==> config.mk <==
export PLATFORM = ihp-sg13g2
export DESIGN_NAME = board_ram_arbiter_flat
export DESIGN_NICKNAME = d
export VERILOG_FILES = /design/src/rtl/board_ram_arbiter_if.sv /design/src/rtl/board_ram_arbiter.sv /design/src/flat_wrapper.sv
export SDC_FILE = /design/constraint.sdc
export NUM_CORES = 1
export LEC_CHECK = 0
export BUFFER_PORTS_ARGS = -buffer_cell sg13g2_buf_2
export CAP_MARGIN = 20
export CORE_AREA = 25 25 88 91
export DETAILED_ROUTE_END_ITERATION = 12
export DIE_AREA = 0 0 113 116
export GPL_TIMING_DRIVEN = 1
export PLACE_DENSITY = 0.74
export SYNTH_ARGS = -nofsm -noshare
export SYNTH_HDL_FRONTEND = slang
export SYNTH_SLANG_ARGS = --single-unit
==> constraint.sdc <==
create_clock -name clock -period 3.25 [get_ports clock]
set_input_delay 0.325 -clock clock [delete_from_list [all_inputs] [get_ports clock]]
set_output_delay 0.325 -clock clock [all_outputs]
set_load 0.01 [all_outputs]
==> src/rtl/board_ram_arbiter_if.sv <==
// Bus bundle between the four gameboard RAM clients and the arbiter.
interface board_ram_arbiter_if;
  localparam int unsigned ADDR_W = 7;
  localparam int unsigned DATA_W = 2;
  localparam int unsigned N_REQ  = 4;

  // Requester side
  logic              req_init, req_vali, req_flip, req_vga;
  logic [ADDR_W-1:0] addr_init, addr_vali, addr_flip, addr_vga;
  logic [DATA_W-1:0] data_init, data_vali, data_flip, data_vga;
  logic              wren_init, wren_vali, wren_flip, wren_vga;

  // Arbiter side
  logic [N_REQ-1:0]  grant;
  logic [ADDR_W-1:0] addr_out;
  logic [DATA_W-1:0] data_out;
  logic              wren_out;
  logic [N_REQ-1:0]  rvalid;
  logic              busy;

  modport master (
    output req_init, req_vali, req_flip, req_vga,
    output addr_init, addr_vali, addr_flip, addr_vga,
    output data_init, data_vali, data_flip, data_vga,
    output wren_init, wren_vali, wren_flip, wren_vga,
    input  grant, addr_out, data_out, wren_out, rvalid, busy
  );

  modport slave (
    input  req_init, req_vali, req_flip, req_vga,
    input  addr_init, addr_vali, addr_flip, addr_vga,
    input  data_init, data_vali, data_flip, data_vga,
    input  wren_init, wren_vali, wren_flip, wren_vga,
    output grant, addr_out, data_out, wren_out, rvalid, busy
  );
endinterface

==> src/rtl/board_ram_arbiter.sv <==
// Four-way arbiter for the single-port gameboard RAM: fixed priority
// init > flip > vali > vga, no preemption, and a starvation override
// that lets a long-waiting vga outrank flip/vali (never init).
module board_ram_arbiter #(
  parameter int unsigned STARVE_LIMIT = 16
) (
  input  logic              clock,
  input  logic              reset,
  board_ram_arbiter_if.slave bus
);
  localparam int unsigned ADDR_W = 7;
  localparam int unsigned DATA_W = 2;
  localparam int unsigned N_REQ  = 4;
  localparam int unsigned CNT_W  = 5;

  // Owner state doubles as the one-hot grant vector.
  typedef enum logic [N_REQ-1:0] {
    IDLE     = 4'b0000,
    OWN_INIT = 4'b0001,
    OWN_VALI = 4'b0010,
    OWN_FLIP = 4'b0100,
    OWN_VGA  = 4'b1000
  } state_e;

  state_e             state_q, state_d;
  logic [CNT_W-1:0]   starve_cnt_q, starve_cnt_d;
  logic [N_REQ-1:0]   rvalid_q, rvalid_d;

  logic [N_REQ-1:0]   req_v, wren_v, grant_v;
  logic               owner_req, arb_point, starved;
  logic [ADDR_W-1:0]  addr_mux;
  logic [DATA_W-1:0]  data_mux;
  logic               wren_mux;

  assign req_v   = {bus.req_vga,  bus.req_flip,  bus.req_vali,  bus.req_init};
  assign wren_v  = {bus.wren_vga, bus.wren_flip, bus.wren_vali, bus.wren_init};
  assign grant_v = N_REQ'(state_q);

  // State, starvation counter and read-valid registers.
  always_ff @(posedge clock or posedge reset) begin
    if (reset) begin
      state_q      <= IDLE;
      starve_cnt_q <= '0;
      rvalid_q     <= '0;
    end else begin
      state_q      <= state_d;
      starve_cnt_q <= starve_cnt_d;
      rvalid_q     <= rvalid_d;
    end
  end

  // Next owner: re-arbitrate only when idle or the owner has released.
  always_comb begin
    state_d   = state_q;
    owner_req = |(req_v & grant_v);
    arb_point = (state_q == IDLE) || !owner_req;
    starved   = starve_cnt_q >= CNT_W'(STARVE_LIMIT);
    if (arb_point) begin
      if (bus.req_init)                state_d = OWN_INIT;
      else if (bus.req_vga && starved) state_d = OWN_VGA;
      else if (bus.req_flip)           state_d = OWN_FLIP;
      else if (bus.req_vali)           state_d = OWN_VALI;
      else if (bus.req_vga)            state_d = OWN_VGA;
      else                             state_d = IDLE;
    end
  end

  // Count cycles vga waits; cleared the moment vga is (or becomes) owner.
  always_comb begin
    starve_cnt_d = starve_cnt_q;
    if (!bus.req_vga || (state_q == OWN_VGA) || (state_d == OWN_VGA)) begin
      starve_cnt_d = '0;
    end else if (starve_cnt_q != {CNT_W{1'b1}}) begin
      starve_cnt_d = starve_cnt_q + CNT_W'(1);
    end
  end

  // A granted read this cycle produces RAM data on the next one.
  always_comb begin
    rvalid_d = grant_v & req_v & ~wren_v;
  end

  // RAM port mux driven straight from the grant register.
  always_comb begin
    addr_mux = '0;
    data_mux = '0;
    wren_mux = 1'b0;
    unique case (state_q)
      OWN_INIT: begin
        addr_mux = bus.addr_init;
        data_mux = bus.data_init;
        wren_mux = bus.wren_init & bus.req_init;
      end
      OWN_VALI: begin
        addr_mux = bus.addr_vali;
        data_mux = bus.data_vali;
        wren_mux = bus.wren_vali & bus.req_vali;
      end
      OWN_FLIP: begin
        addr_mux = bus.addr_flip;
        data_mux = bus.data_flip;
        wren_mux = bus.wren_flip & bus.req_flip;
      end
      OWN_VGA: begin
        addr_mux = bus.addr_vga;
        data_mux = bus.data_vga;
        wren_mux = bus.wren_vga & bus.req_vga;
      end
      default: begin
        addr_mux = '0;
        data_mux = '0;
        wren_mux = 1'b0;
      end
    endcase
  end

  assign bus.grant    = grant_v;
  assign bus.addr_out = addr_mux;
  assign bus.data_out = data_mux;
  assign bus.wren_out = wren_mux;
  assign bus.rvalid   = rvalid_q;
  assign bus.busy     = |grant_v;
endmodule

==> src/flat_wrapper.sv <==
// flat-port wrapper written by rule: the top's interface ports become plain ports
module board_ram_arbiter_flat 
#(
  parameter int unsigned STARVE_LIMIT = 16
)
  (clock, reset, bus_req_init, bus_req_vali, bus_req_flip, bus_req_vga, bus_addr_init, bus_addr_vali, bus_addr_flip, bus_addr_vga, bus_data_init, bus_data_vali, bus_data_flip, bus_data_vga, bus_wren_init, bus_wren_vali, bus_wren_flip, bus_wren_vga, bus_grant, bus_addr_out, bus_data_out, bus_wren_out, bus_rvalid, bus_busy);
  board_ram_arbiter_if bus_i ();
  input  logic clock;
  input  logic reset;
  input wire logic [$bits(bus_i.req_init)-1:0] bus_req_init;
  input wire logic [$bits(bus_i.req_vali)-1:0] bus_req_vali;
  input wire logic [$bits(bus_i.req_flip)-1:0] bus_req_flip;
  input wire logic [$bits(bus_i.req_vga)-1:0] bus_req_vga;
  input wire logic [$bits(bus_i.addr_init)-1:0] bus_addr_init;
  input wire logic [$bits(bus_i.addr_vali)-1:0] bus_addr_vali;
  input wire logic [$bits(bus_i.addr_flip)-1:0] bus_addr_flip;
  input wire logic [$bits(bus_i.addr_vga)-1:0] bus_addr_vga;
  input wire logic [$bits(bus_i.data_init)-1:0] bus_data_init;
  input wire logic [$bits(bus_i.data_vali)-1:0] bus_data_vali;
  input wire logic [$bits(bus_i.data_flip)-1:0] bus_data_flip;
  input wire logic [$bits(bus_i.data_vga)-1:0] bus_data_vga;
  input wire logic [$bits(bus_i.wren_init)-1:0] bus_wren_init;
  input wire logic [$bits(bus_i.wren_vali)-1:0] bus_wren_vali;
  input wire logic [$bits(bus_i.wren_flip)-1:0] bus_wren_flip;
  input wire logic [$bits(bus_i.wren_vga)-1:0] bus_wren_vga;
  output wire logic [$bits(bus_i.grant)-1:0] bus_grant;
  output wire logic [$bits(bus_i.addr_out)-1:0] bus_addr_out;
  output wire logic [$bits(bus_i.data_out)-1:0] bus_data_out;
  output wire logic [$bits(bus_i.wren_out)-1:0] bus_wren_out;
  output wire logic [$bits(bus_i.rvalid)-1:0] bus_rvalid;
  output wire logic [$bits(bus_i.busy)-1:0] bus_busy;
  assign bus_i.req_init = bus_req_init;
  assign bus_i.req_vali = bus_req_vali;
  assign bus_i.req_flip = bus_req_flip;
  assign bus_i.req_vga = bus_req_vga;
  assign bus_i.addr_init = bus_addr_init;
  assign bus_i.addr_vali = bus_addr_vali;
  assign bus_i.addr_flip = bus_addr_flip;
  assign bus_i.addr_vga = bus_addr_vga;
  assign bus_i.data_init = bus_data_init;
  assign bus_i.data_vali = bus_data_vali;
  assign bus_i.data_flip = bus_data_flip;
  assign bus_i.data_vga = bus_data_vga;
  assign bus_i.wren_init = bus_wren_init;
  assign bus_i.wren_vali = bus_wren_vali;
  assign bus_i.wren_flip = bus_wren_flip;
  assign bus_i.wren_vga = bus_wren_vga;
  assign bus_grant = bus_i.grant;
  assign bus_addr_out = bus_i.addr_out;
  assign bus_data_out = bus_i.data_out;
  assign bus_wren_out = bus_i.wren_out;
  assign bus_rvalid = bus_i.rvalid;
  assign bus_busy = bus_i.busy;
  board_ram_arbiter #(.STARVE_LIMIT(STARVE_LIMIT)) u_core (.clock(clock), .reset(reset), .bus(bus_i));
endmodule
; ---- Word-level counts from Yosys, hierarchy flattened
; Cells that the tools add are included.
; W data, S select, Z words.
[classes]
addsub = 1
n_lt_le_gt_ge = 1
n_eq_ne = 6
mux = 11
n_bitwise = 7
reduce_logical = 10
[op_table]
columns = op, n
row1 = $pmux W7 S4, 1
row2 = $mux W4, 6
row3 = $mux W5, 2
row4 = $and A4 B4 Y4, 2
row5 = $eq A4 B4 Y1 const B, 2
row6 = $pmux W2 S4, 1
row7 = $reduce_or A4 Y1, 2
row8 = $add A5 B1 Y5 const B, 1
row9 = $ge A5 B5 Y1 const B, 1
row10 = $ne A5 B5 Y1 const B, 1
row11 = $and A1 B1 Y1, 4
row12 = $eq A4 B1 Y1 const B, 1
row13 = $eq A4 B2 Y1 const B, 1
row14 = $eq A4 B3 Y1 const B, 1
row15 = $logic_not A4 Y1, 1
row16 = $not A4 Y4, 1
row17 = $pmux W1 S4, 1
row18 = $logic_or A1 B1 Y1, 3
row19 = $logic_not A1 Y1, 2
row20 = $reduce_bool A2 Y1, 1
row21 = $logic_and A1 B1 Y1, 1
[totals]
reg_bits = 13
inputBits = 46
out_inout_bits = 19
wordCells = 39

; ---- Logic depth before layout (Yosys ltp)
; Gate-level depths: netlist (run 1).
[depth]
word_depth = 9
mapped_depth = 6
ltp_nobuf = 5

; ---- Worst setup path after synthesis (run 1)
; Ideal clock, no wire load.
[synth_timing]
path_kind = input-to-reg
start = in bus_req_vga
end = reg u_core.starve_cnt_q[2]
setup_ps = 134
arrival_ps = 1106
required_ps = 3116
path_slack_ps = 2011
cell_stages = 6
n_path_buf = 1
cell_sequence = buf_2 nor2b_1 nand4_1 a21o_1 a221oi_1 nor4_1
[synth_via]
elab_chain_len = 9
word_cells_on_any_way = 17
classes_between = 1 x eq/ne / 7 x mux / 1 x bitwise / 8 x reduce/logical
[synth_lines]
columns = element, line
row1 = from (decl), flat_wrapper.sv:13  ; input wire logic [$bits(bus_i.req_vga)-1:0] bus_req_vga;
row2 = $mux W4, board_ram_arbiter.sv:63  ; else if (bus.req_vga) state_d = OWN_VGA;
row3 = $mux W4, board_ram_arbiter.sv:62  ; else if (bus.req_vali) state_d = OWN_VALI;
row4 = $mux W4, board_ram_arbiter.sv:61  ; else if (bus.req_flip) state_d = OWN_FLIP;
row5 = $mux W4, board_ram_arbiter.sv:60  ; else if (bus.req_vga && starved) state_d = OWN_VGA;
row6 = $mux W4, board_ram_arbiter.sv:59  ; if (bus.req_init) state_d = OWN_INIT;
row7 = $mux W4, board_ram_arbiter.sv:58  ; if (arb_point) begin
row8 = $eq A4 B4 Y1, board_ram_arbiter.sv:71  ; if (!bus.req_vga || (state_q == OWN_VGA) || (state_d == OWN_VGA)) begin
row9 = $logic_or A1 B1 Y1 *, board_ram_arbiter.sv:71
row10 = $mux W5 / $reduce_bool A2 Y1 (equally long branches), -
row11 = to (signal assigned), board_ram_arbiter.sv:47  ; starve_cnt_q <= starve_cnt_d;
row12 = to (decl), board_ram_arbiter.sv:26  ; logic [CNT_W-1:0] starve_cnt_q, starve_cnt_d;
; Every way passes the cells marked *; elsewhere a longest branch is shown, timed or not.
; A chain may end at the register's enable or synchronous reset.

; ---- Worst setup path in the final report (run 1)
[layout_timing]
start = reg u_core.state_q[2], in the netlist u_core.bus.grant[2]
end = out bus_wren_out
[layout_via]
elab_chain_len = 2
word_cells_on_any_way = 5
classes_between = 4 x eq/ne / 1 x mux
[layout_lines]
columns = element, line
row1 = from (decl), board_ram_arbiter.sv:25  ; state_e state_q, state_d;
row2 = from (signal assigned), board_ram_arbiter.sv:46  ; state_q <= state_d;
row3 = "$eq A4 B4 Y1, or another cell as far along", board_ram_arbiter.sv:88  ; unique case (state_q)
row4 = $pmux W1 S4 *, board_ram_arbiter.sv:88
row5 = to (decl), flat_wrapper.sv:29  ; output wire logic [$bits(bus_i.wren_out)-1:0] bus_wren_out;
; Marks and branches as above.

==> impl_metrics.ini, run 1 <==
[cts]
htree_levels = 1
clockBufferDepth = 2
postCtsSetupBuffers = 0
cts_tree = done
clock_latency_ns = 0.16
cts_hold_buffers = 0
clk_pin_slew_ns = 0.07
post_cts_resized = 0
cts_root_buffer = buf_2
clock_sinks = 13
numCtsBuffers = 3

[sta]
drv_slew = 0
grt_setup_unrepaired = false
max_slew_margin_pct = 87.8
drv_fanout = 0
tns_ns = 0
setup_viol_count_final = 0
skew_ns = 0.00473
max_freq_mhz = 607
timing.final.hold_violations = 0
tightest_slew_ns = 0.307
finalCritPeriodShare_pct = 50.7
final.min_clock_period_ns = 1.65

[grt]
grt_overflow = 0
grt_usage_pct = 5.45
antenna_found_initial = 0
first_global_vias = 1130
grt_max_degree = 9
grt_pass1_wl_um = 7710

[die]
die_h_um = 116
nWellTaps = 0
core-area_um2 = 4010
start_util_pct = 40.7
io_pins = 65
rows = 17
dieArea_um2 = 13100
die_x_um = 113

[min_path]
hold_class = input port to register
min_to = u_core.bus.rvalid[0]$_DFF_PP0_
hold_depth = 2
hold_path.startpoint = bus_wren_init

[routing]
wl_um = 5130
drc = 0
antenna_left = 0
firstDrtPassIters = 4
route.vias.total = 1046
routed_via_density = 5.75
drtIter0Drc = 109
routedWlPerCell_um = 28.2

[layout]
fin_nets = 229
stdcell_count = 182
drive_above_1_share_pct = 39.6
num_antenna_cells = 0
fin_area_um2 = 2210
n_fill_cell = 253
synthToLayoutAreaGrowth_pct = 35.4

[worst_setup_path]
crit_slowest_cell = dfrbpq_1
crit_buf_inv = 3
r2r_end = u_core.starve_cnt_q[2]$_DFFE_PP0P_
crit_required_ns = 2.92
crit_type = register to output port
reg2reg_depth = 5
endpoint_kind = output port
max_stage_delay_ns = 0.30
cp_cell_sequence = inv_1 -> nor4_2 -> buf_1 -> nand3_1 -> nand4_1 -> buf_2
worstPathMaxFanout = 8
cp-start-kind = register
r2r_start = u_core.bus.grant[0]$_DFF_PP0_
path_delay_family = buffers and inverters
rrSetupSlack_ns = 1.94
arrival_ns = 1.32

[logic_synthesis]
synthDistinctLibCells = 23
synthFlopType = dfrbpq_1
yosysMostFrequentCell = a22oi_1
synth_common_cells = 19 x a22oi_1, 17 x nand2_1, 13 x dfrbpq_1, 11 x inv_1, 7 x nor2_1
yosysTopAreaCell = dfrbpq_1
mappedNetlistArea_um2 = 1630
avgSynthCellArea_um2 = 14.6
synth_top_area_share_pct = 39.1
synth_nets = 158
synthTopCellsByArea = dfrbpq_1 39%, a22oi_1 13%, nand2_1 7.6%
synthCells = 112
yosysWarnings = 1
ys_seq_elements = 13
ys_seq_area_share_pct = 39.1

[place]
place_hpwl_um = 4550
port-buffer-count = 64
dpl.cell_count = 178
gp_congestion = 0.610
placedInstanceArea_um2 = 2180

[pwr]
power_density_nw_per_um2 = 227
irDropWorstVdd_uv = 1170
leakage_nw = 120
total_power_uw = 502

[job]
drv_cap = 0

[status]
status = complete, no violations
[layout by cell type, fill, tap and decap left out, types with 3 or more instances in the layout]
| cell type | Yosys | final |
|---|---|---|
| inv_1 | 11 | 12 |
| a21oi_1 | 4 | 4 |
| nand4_1 | 3 | 3 |
| dfrbpq_1 | 13 | 13 |
| o21ai_1 | 6 | 6 |
| nor3_1 | 4 | 4 |
| buf_2 | 1 | 67 |
| nor2_1 | 7 | 7 |
| nand2_1 | 17 | 17 |
| nand3_1 | 6 | 6 |
| nor4_2 | 4 | 4 |
| a22oi_1 | 19 | 19 |
| buf_1 | 0 | 6 |
[worst register-to-register path, stage delays in order, from the launching register on]
cell	delay [ns]
dfrbpq_1	0.28
a22oi_1	0.16
nand3_1	0.23
mux2_1	0.19
a221oi_1	0.22
nor4_1	0.12
[where the power goes]
part	switching [mW]	internal, mW	total (mW)
Clock	0.0297	0.0194	0.0492
Sequential	0.0209	0.240	0.261
Combinational	0.104	0.0882	0.192
Total	0.154	0.347	0.502
[worst max-delay path by stage]
stage | startpoint | endpoint | slack [ns] | depth (start not counted)
CTS | u_core.bus.grant[2]$_DFF_PP0_ | bus_wren_out | 1.60 | 6
finish | u_core.bus.grant[2]$_DFF_PP0_ | bus_wren_out | 1.60 | 6
floorplan | bus_req_vga | u_core.starve_cnt_q[2]$_DFFE_PP0P_ | 2.01 | 6
global route | u_core.bus.grant[2]$_DFF_PP0_ | bus_wren_out | 1.47 | 6
global placement | u_core.bus.grant[3]$_DFF_PP0_ | bus_addr_out[4] | 1.81 | 6
detailed placement | bus_req_vga | u_core.starve_cnt_q[3]$_DFFE_PP0P_ | 1.75 | 7
[cell families after synthesis]
kind of cell	count (synthesis)	synth area share, %
xor+xnor	1	0.890
buf+inv	15	8.57
compound gates	32	20.7
simple gates	49	28.6
mux	2	2.23
flops	13	39.1
[stage by stage]
stage / hold WS, ns / setup WS [ns] / utilization, %
after global placement: 0.281 / 1.81 / 54.3
after global routing: 0.258 / 1.47 / 55.1
after floorplan: 0.267 / 2.01 / -
after CTS: 0.268 / 1.60 / 55.1
final: 0.269 / 1.60 / 55.1
after detailed placement: 0.286 / 1.75 / 54.3
[area by class of cell]
cell class | count | area, um^2 | area share [%]
flip-flops and latches | 13 | 637 | 28.8
inverters | 11 | 59.9 | 2.71
multi-input cells | 84 | 855 | 38.7
repair buffers | 70 | 624 | 28.3
clock inverters | 1 | 5.44 | 0.247
clock buffers | 3 | 27.2 | 1.23
[layer usage]
layer	track usage, %	vias to the layer above	routed length [um]
Metal1	-	560	-
Metal2	11.6	463	2280
Metal3	10.2	23	2760
Metal4	0	0	90
Metal5	0	-	0
[sequential cells by signal (all words and copies together) (netlist names)]
| name | count |
|---|---|
| u_core.bus.grant | 4 |
| u_core.bus.rvalid | 4 |
| u_core.starve_cnt_q | 5 |
Power figures use the tool's default switching activity.
==> inputs of run 2 (changes only) <==
--- a/config.mk
+++ b/config.mk
@@ -7,9 +7,9 @@
 export LEC_CHECK = 0
 export BUFFER_PORTS_ARGS = -buffer_cell sg13g2_buf_2
 export CAP_MARGIN = 20
-export CORE_AREA = 25 25 88 91
+export CORE_MARGIN = 25
+export CORE_UTILIZATION = 40
 export DETAILED_ROUTE_END_ITERATION = 12
-export DIE_AREA = 0 0 113 116
 export GPL_TIMING_DRIVEN = 1
 export PLACE_DENSITY = 0.74
 export SYNTH_ARGS = -nofsm -noshare
==> constraint.sdc (replaced) <==
create_clock -name clock -period 1.5 [get_ports clock]
set_input_delay 0.15 -clock clock [delete_from_list [all_inputs] [get_ports clock]]
set_output_delay 0.15 -clock clock [all_outputs]
set_load 0.01 [all_outputs]
==> impl_metrics.ini, run 2 (synthesis results as in run 1) <==
[layout]
fin_nets = 230
synthToLayoutAreaGrowth_pct = 36.4
n_fill_cell = 225
drive_above_1_share_pct = 42.1
mostFrequentLayoutCells = 70 x buf_2, 19 x a22oi_1, 17 x nand2_1
multi_input_area_um2 = 855
num_antenna_cells = 0
largest_register_ffs = 5
mostFrequentLayoutCell = buf_2
regMostFlops = u_core.starve_cnt_q
regArea_um2 = 640

[die]
nWellTaps = 0
start_util_pct = 42.6
dieArea_um2 = 13000
core-area_um2 = 3830
rows = 16
die_h_um = 114
io_pins = 65
die_x_um = 114

[min_path]
min_to = u_core.bus.rvalid[1]$_DFF_PP0_
hold_class = input port to register
hold_depth = 2
hold_path.startpoint = bus_wren_vali

[routing]
drc = 0
antenna_left = 0
route.vias.total = 1157
drtIter0Drc = 157
routed_via_density = 6.32
routedWlPerCell_um = 30.2
firstDrtPassIters = 4
wl_um = 5520

[worst_setup_path]
endpoint_kind = register
crit_slowest_cell = dfrbpq_1
arrival_ns = 1.43
reg2reg_depth = 5
cp-startpoint = u_core.bus.grant[0]$_DFF_PP0_
r2r_end = u_core.starve_cnt_q[3]$_DFFE_PP0P_
cp-start-kind = register
rrSetupSlack_ns = 0.12
cp_cell_sequence = a22oi_1 -> nand3_1 -> mux2_1 -> a221oi_1 -> nor4_1
crit_type = register to register
r2r_start = u_core.bus.grant[0]$_DFF_PP0_
worstPathMaxFanout = 8
max_stage_delay_ns = 0.28
crit_required_ns = 1.55

[cts]
post_cts_resized = 0
cts_hold_buffers = 0
clock_sinks = 13
clk_pin_slew_ns = 0.08
clockBufferDepth = 2
cts_tree = done
numCtsBuffers = 3
clock_latency_ns = 0.17
htree_levels = 1
cts_root_buffer = buf_2
postCtsSetupBuffers = 0

[grt]
grt_max_degree = 9
first_global_vias = 1120
grt_overflow = 0
grt_pass1_wl_um = 8140
antenna_found_initial = 0
grt_usage_pct = 5.91

[place]
port-buffer-count = 64
place_hpwl_um = 4760
gp_congestion = 0.601

[sta]
final.min_clock_period_ns = 1.38
skew_ns = 0.00514
holdWs_ns = 0.0891
finalCritPeriodShare_pct = 92.1
max_slew_margin_pct = 87.3
drv_slew = 0
timing.final.hold_violations = 0
max_freq_mhz = 724
tightest_slew_ns = 0.319
drv_fanout = 0
setup_viol_count_final = 0

[pwr]
leakage_nw = 112
total_power_mw = 1.11
irDropWorstVdd_uv = 5340
power_density_nw_per_um2 = 500

[job]
drv_cap = 0

[status]
status = complete, no violations
==> run 2: layout make-up <==
type | instances | area share, %
multi-input cells | 84 | 38.4
flip-flops and latches | 13 | 28.8
repair buffers | 71 | 28.6
inverters | 11 | 2.69
clock buffers | 3 | 1.22
clock inverters | 1 | 0.245
==> run 2: worst max-delay path by stage <==
stage / end / slack, ns / depth (start not counted)
after CTS: bus_addr_out[1] / 0.05 / 6
after global routing: u_core.starve_cnt_q[3]$_DFFE_PP0P_ / -0.02 / 5
final: u_core.starve_cnt_q[3]$_DFFE_PP0P_ / 0.12 / 5
after detailed placement: u_core.starve_cnt_q[3]$_DFFE_PP0P_ / 0.18 / 5
after floorplan: u_core.starve_cnt_q[2]$_DFFE_PP0P_ / 0.34 / 6
after global placement: u_core.starve_cnt_q[3]$_DFFE_PP0P_ / 0.26 / 5
==> run 2: per-layer routing <==
layer   GRT usage (%)  vias up  wire, um
Metal1              -      562         -
Metal2           13.6      522      2420
Metal3           10.3       73      2810
Metal4              0        0       292
Metal5              0        -         0
==> run 2: per-stage QoR <==
step / util (%) / cells / area (um^2) / worst slack [ns] / setup TNS (ns)
floorplan: - / 112 / 1630 / 0.344 / 0
global placement: 57.0 / 179 / 2180 / 0.257 / 0
detailed placement: 57.0 / 179 / 2180 / 0.184 / 0
CTS: 57.8 / 183 / 2220 / 0.0462 / 0
global route: 58.0 / 183 / 2220 / -0.0178 / -0.0298
finish: 58.0 / 183 / 2220 / 0.118 / 0
==> run 2: power breakdown <==
part	internal (mW)	switching, mW
registers	0.521	0.0455
logic	0.197	0.235
clock network	0.0423	0.0724
==> run 2: worst max-delay path, delay by kind of cell, from the launching register on <==
| kind | cells | cell delay (ns) |
|---|---|---|
| compound gates | 2 | 0.42 |
| flops | 1 | 0.28 |
| mux | 1 | 0.20 |
| simple gates | 2 | 0.35 |
==> inputs of run 3 (changes only) <==
--- a/config.mk
+++ b/config.mk
@@ -7,9 +7,9 @@
 export LEC_CHECK = 0
 export BUFFER_PORTS_ARGS = -buffer_cell sg13g2_buf_2
 export CAP_MARGIN = 20
-export CORE_MARGIN = 25
-export CORE_UTILIZATION = 40
+export CORE_AREA = 25 25 88 91
 export DETAILED_ROUTE_END_ITERATION = 12
+export DIE_AREA = 0 0 113 116
 export GPL_TIMING_DRIVEN = 1
 export PLACE_DENSITY = 0.74
 export SYNTH_ARGS = -nofsm -noshare
==> constraint.sdc (replaced) <==
create_clock -name clock -period 1.4 [get_ports clock]
set_input_delay 0.14 -clock clock [delete_from_list [all_inputs] [get_ports clock]]
set_output_delay 0.14 -clock clock [all_outputs]
set_load 0.01 [all_outputs]
==> impl_metrics.ini, run 3 (synthesis results as in run 1) <==
[grt]
grt_overflow = 0
grt_pass1_wl_um = 7710
grt_usage_pct = 5.53
first_global_vias = 1125
grt_max_degree = 9
antenna_found_initial = 0

[routing]
routed_via_density = 5.93
route.vias.total = 1097
drc = 0
antenna_left = 0
drtIter0Drc = 99
wl_um = 5370
firstDrtPassIters = 4
routedWlPerCell_um = 29.0

[layout]
fin_nets = 232
final_core_util_pct = 56.0
num_antenna_cells = 0
n_fill_cell = 254
regMostFlops = u_core.starve_cnt_q
synthToLayoutAreaGrowth_pct = 37.6
largest_register_ffs = 5
drive_above_1_share_pct = 43.2
mostFrequentLayoutCell = buf_2
mostFrequentLayoutCells = 71 x buf_2, 19 x a22oi_1, 17 x nand2_1

[worst_setup_path]
worstPathMaxFanout = 8
r2r_start = u_core.bus.grant[3]$_DFF_PP0_
arrival_ns = 1.14
crit_type = register to output port
cp-startpoint = u_core.bus.grant[0]$_DFF_PP0_
crit_buf_inv = 3
rrSetupSlack_ns = 0.18
cp_cell_sequence = inv_1 -> nor4_2 -> buf_2 -> a22oi_1 -> nand2_1 -> buf_2
crit_top_cell = buf_2
crit_required_ns = 1.26
crit_slowest_cell = dfrbpq_2
endpoint_kind = output port
cp-start-kind = register
max_stage_delay_ns = 0.25
path_delay_family = buffers and inverters

[sta]
max_slew_margin_pct = 87.2
setup_viol_count_final = 0
finalCritPeriodShare_pct = 91.8
timing.final.hold_violations = 0
skew_ns = 0.00468
drv_slew = 0
tightest_slew_ns = 0.321
drv_fanout = 0
tns_ns = 0
grt_setup_unrepaired = false
max_freq_mhz = 778
final.min_clock_period_ns = 1.28

[cts]
clock_sinks = 13
clockBufferDepth = 2
numCtsBuffers = 3
cts_tree = done
cts_hold_buffers = 0
clk_pin_slew_ns = 0.07
cts_root_buffer = buf_2
htree_levels = 1
clock_latency_ns = 0.17

[die]
start_util_pct = 40.7
die_x_um = 113
rows = 17
die_h_um = 116
nWellTaps = 0
core-area_um2 = 4010
dieArea_um2 = 13100
io_pins = 65

[job]
drv_cap = 0

[status]
status = complete, no violations

[pwr]
irDropWorstVdd_uv = 5240
leakage_nw = 118
power_density_nw_per_um2 = 529

[place]
port-buffer-count = 64
gp_congestion = 0.630
place_hpwl_um = 4680

[min_path]
hold_class = input port to register
hold_path.startpoint = bus_wren_flip
[run 3: routing by layer]
metal   track usage (%)  vias to the layer above  wire length [um]
Metal1                -                      564                 -
Metal4                0                        0               254
Metal2             12.1                      483              2300
Metal3             10.2                       50              2820
Metal5                0                        -                 0
[run 3: path summary, 6_finish.rpt]
path | endpoint | cells after the start
worst max-delay path | bus_data_out[0] | 6
worst min-delay path | u_core.bus.rvalid[2]$_DFF_PP0_ | 2
worst max register to register | u_core.starve_cnt_q[2]$_DFFE_PP0P_ | 5
worst min register to register | u_core.starve_cnt_q[2]$_DFFE_PP0P_ | 2
max in group asynchronous | u_core.bus.rvalid[3]$_DFF_PP0_ | 3
min in group asynchronous | u_core.bus.grant[2]$_DFF_PP0_ | 2
[run 3: final cells by class]
class                      instances  area (um^2)  area share, %
clock buffer                       3         27.2           1.21
inverter                          11         59.9           2.67
timing repair buffer              73          653           29.1
sequential                        13          644           28.7
multi-input combinational         84          855           38.1
clock inverter                     1         5.44          0.243
[run 3: report_power, final]
part / internal, mW / total [mW] / switching (mW)
Sequential: 0.563 / 0.610 / 0.0472
Clock: 0.0451 / 0.115 / 0.0702
Combinational: 0.216 / 0.462 / 0.246
[run 3: repair_timing]
action,in CTS,in global routing
pin swaps,1,1
setup buffers,2,0
gates cloned,0,0
resized for setup,2,5
setup endpoints to repair,10,11
[run 3: metrics by stage]
stage          instances  total power [mW]  area, um^2  setup slack (ns)  hold WS (ns)
2_1_floorplan        112             0.878        1630             0.244         0.195
3_5_place_dp         179              1.07        2180            0.0992         0.265
5_1_grt              185              1.25        2240            0.0103        0.0768
3_3_place_gp         179              1.05        2180             0.146         0.266
6_report             185              1.19        2240             0.115        0.0851
4_1_cts              185              1.19        2240            0.0111        0.0808
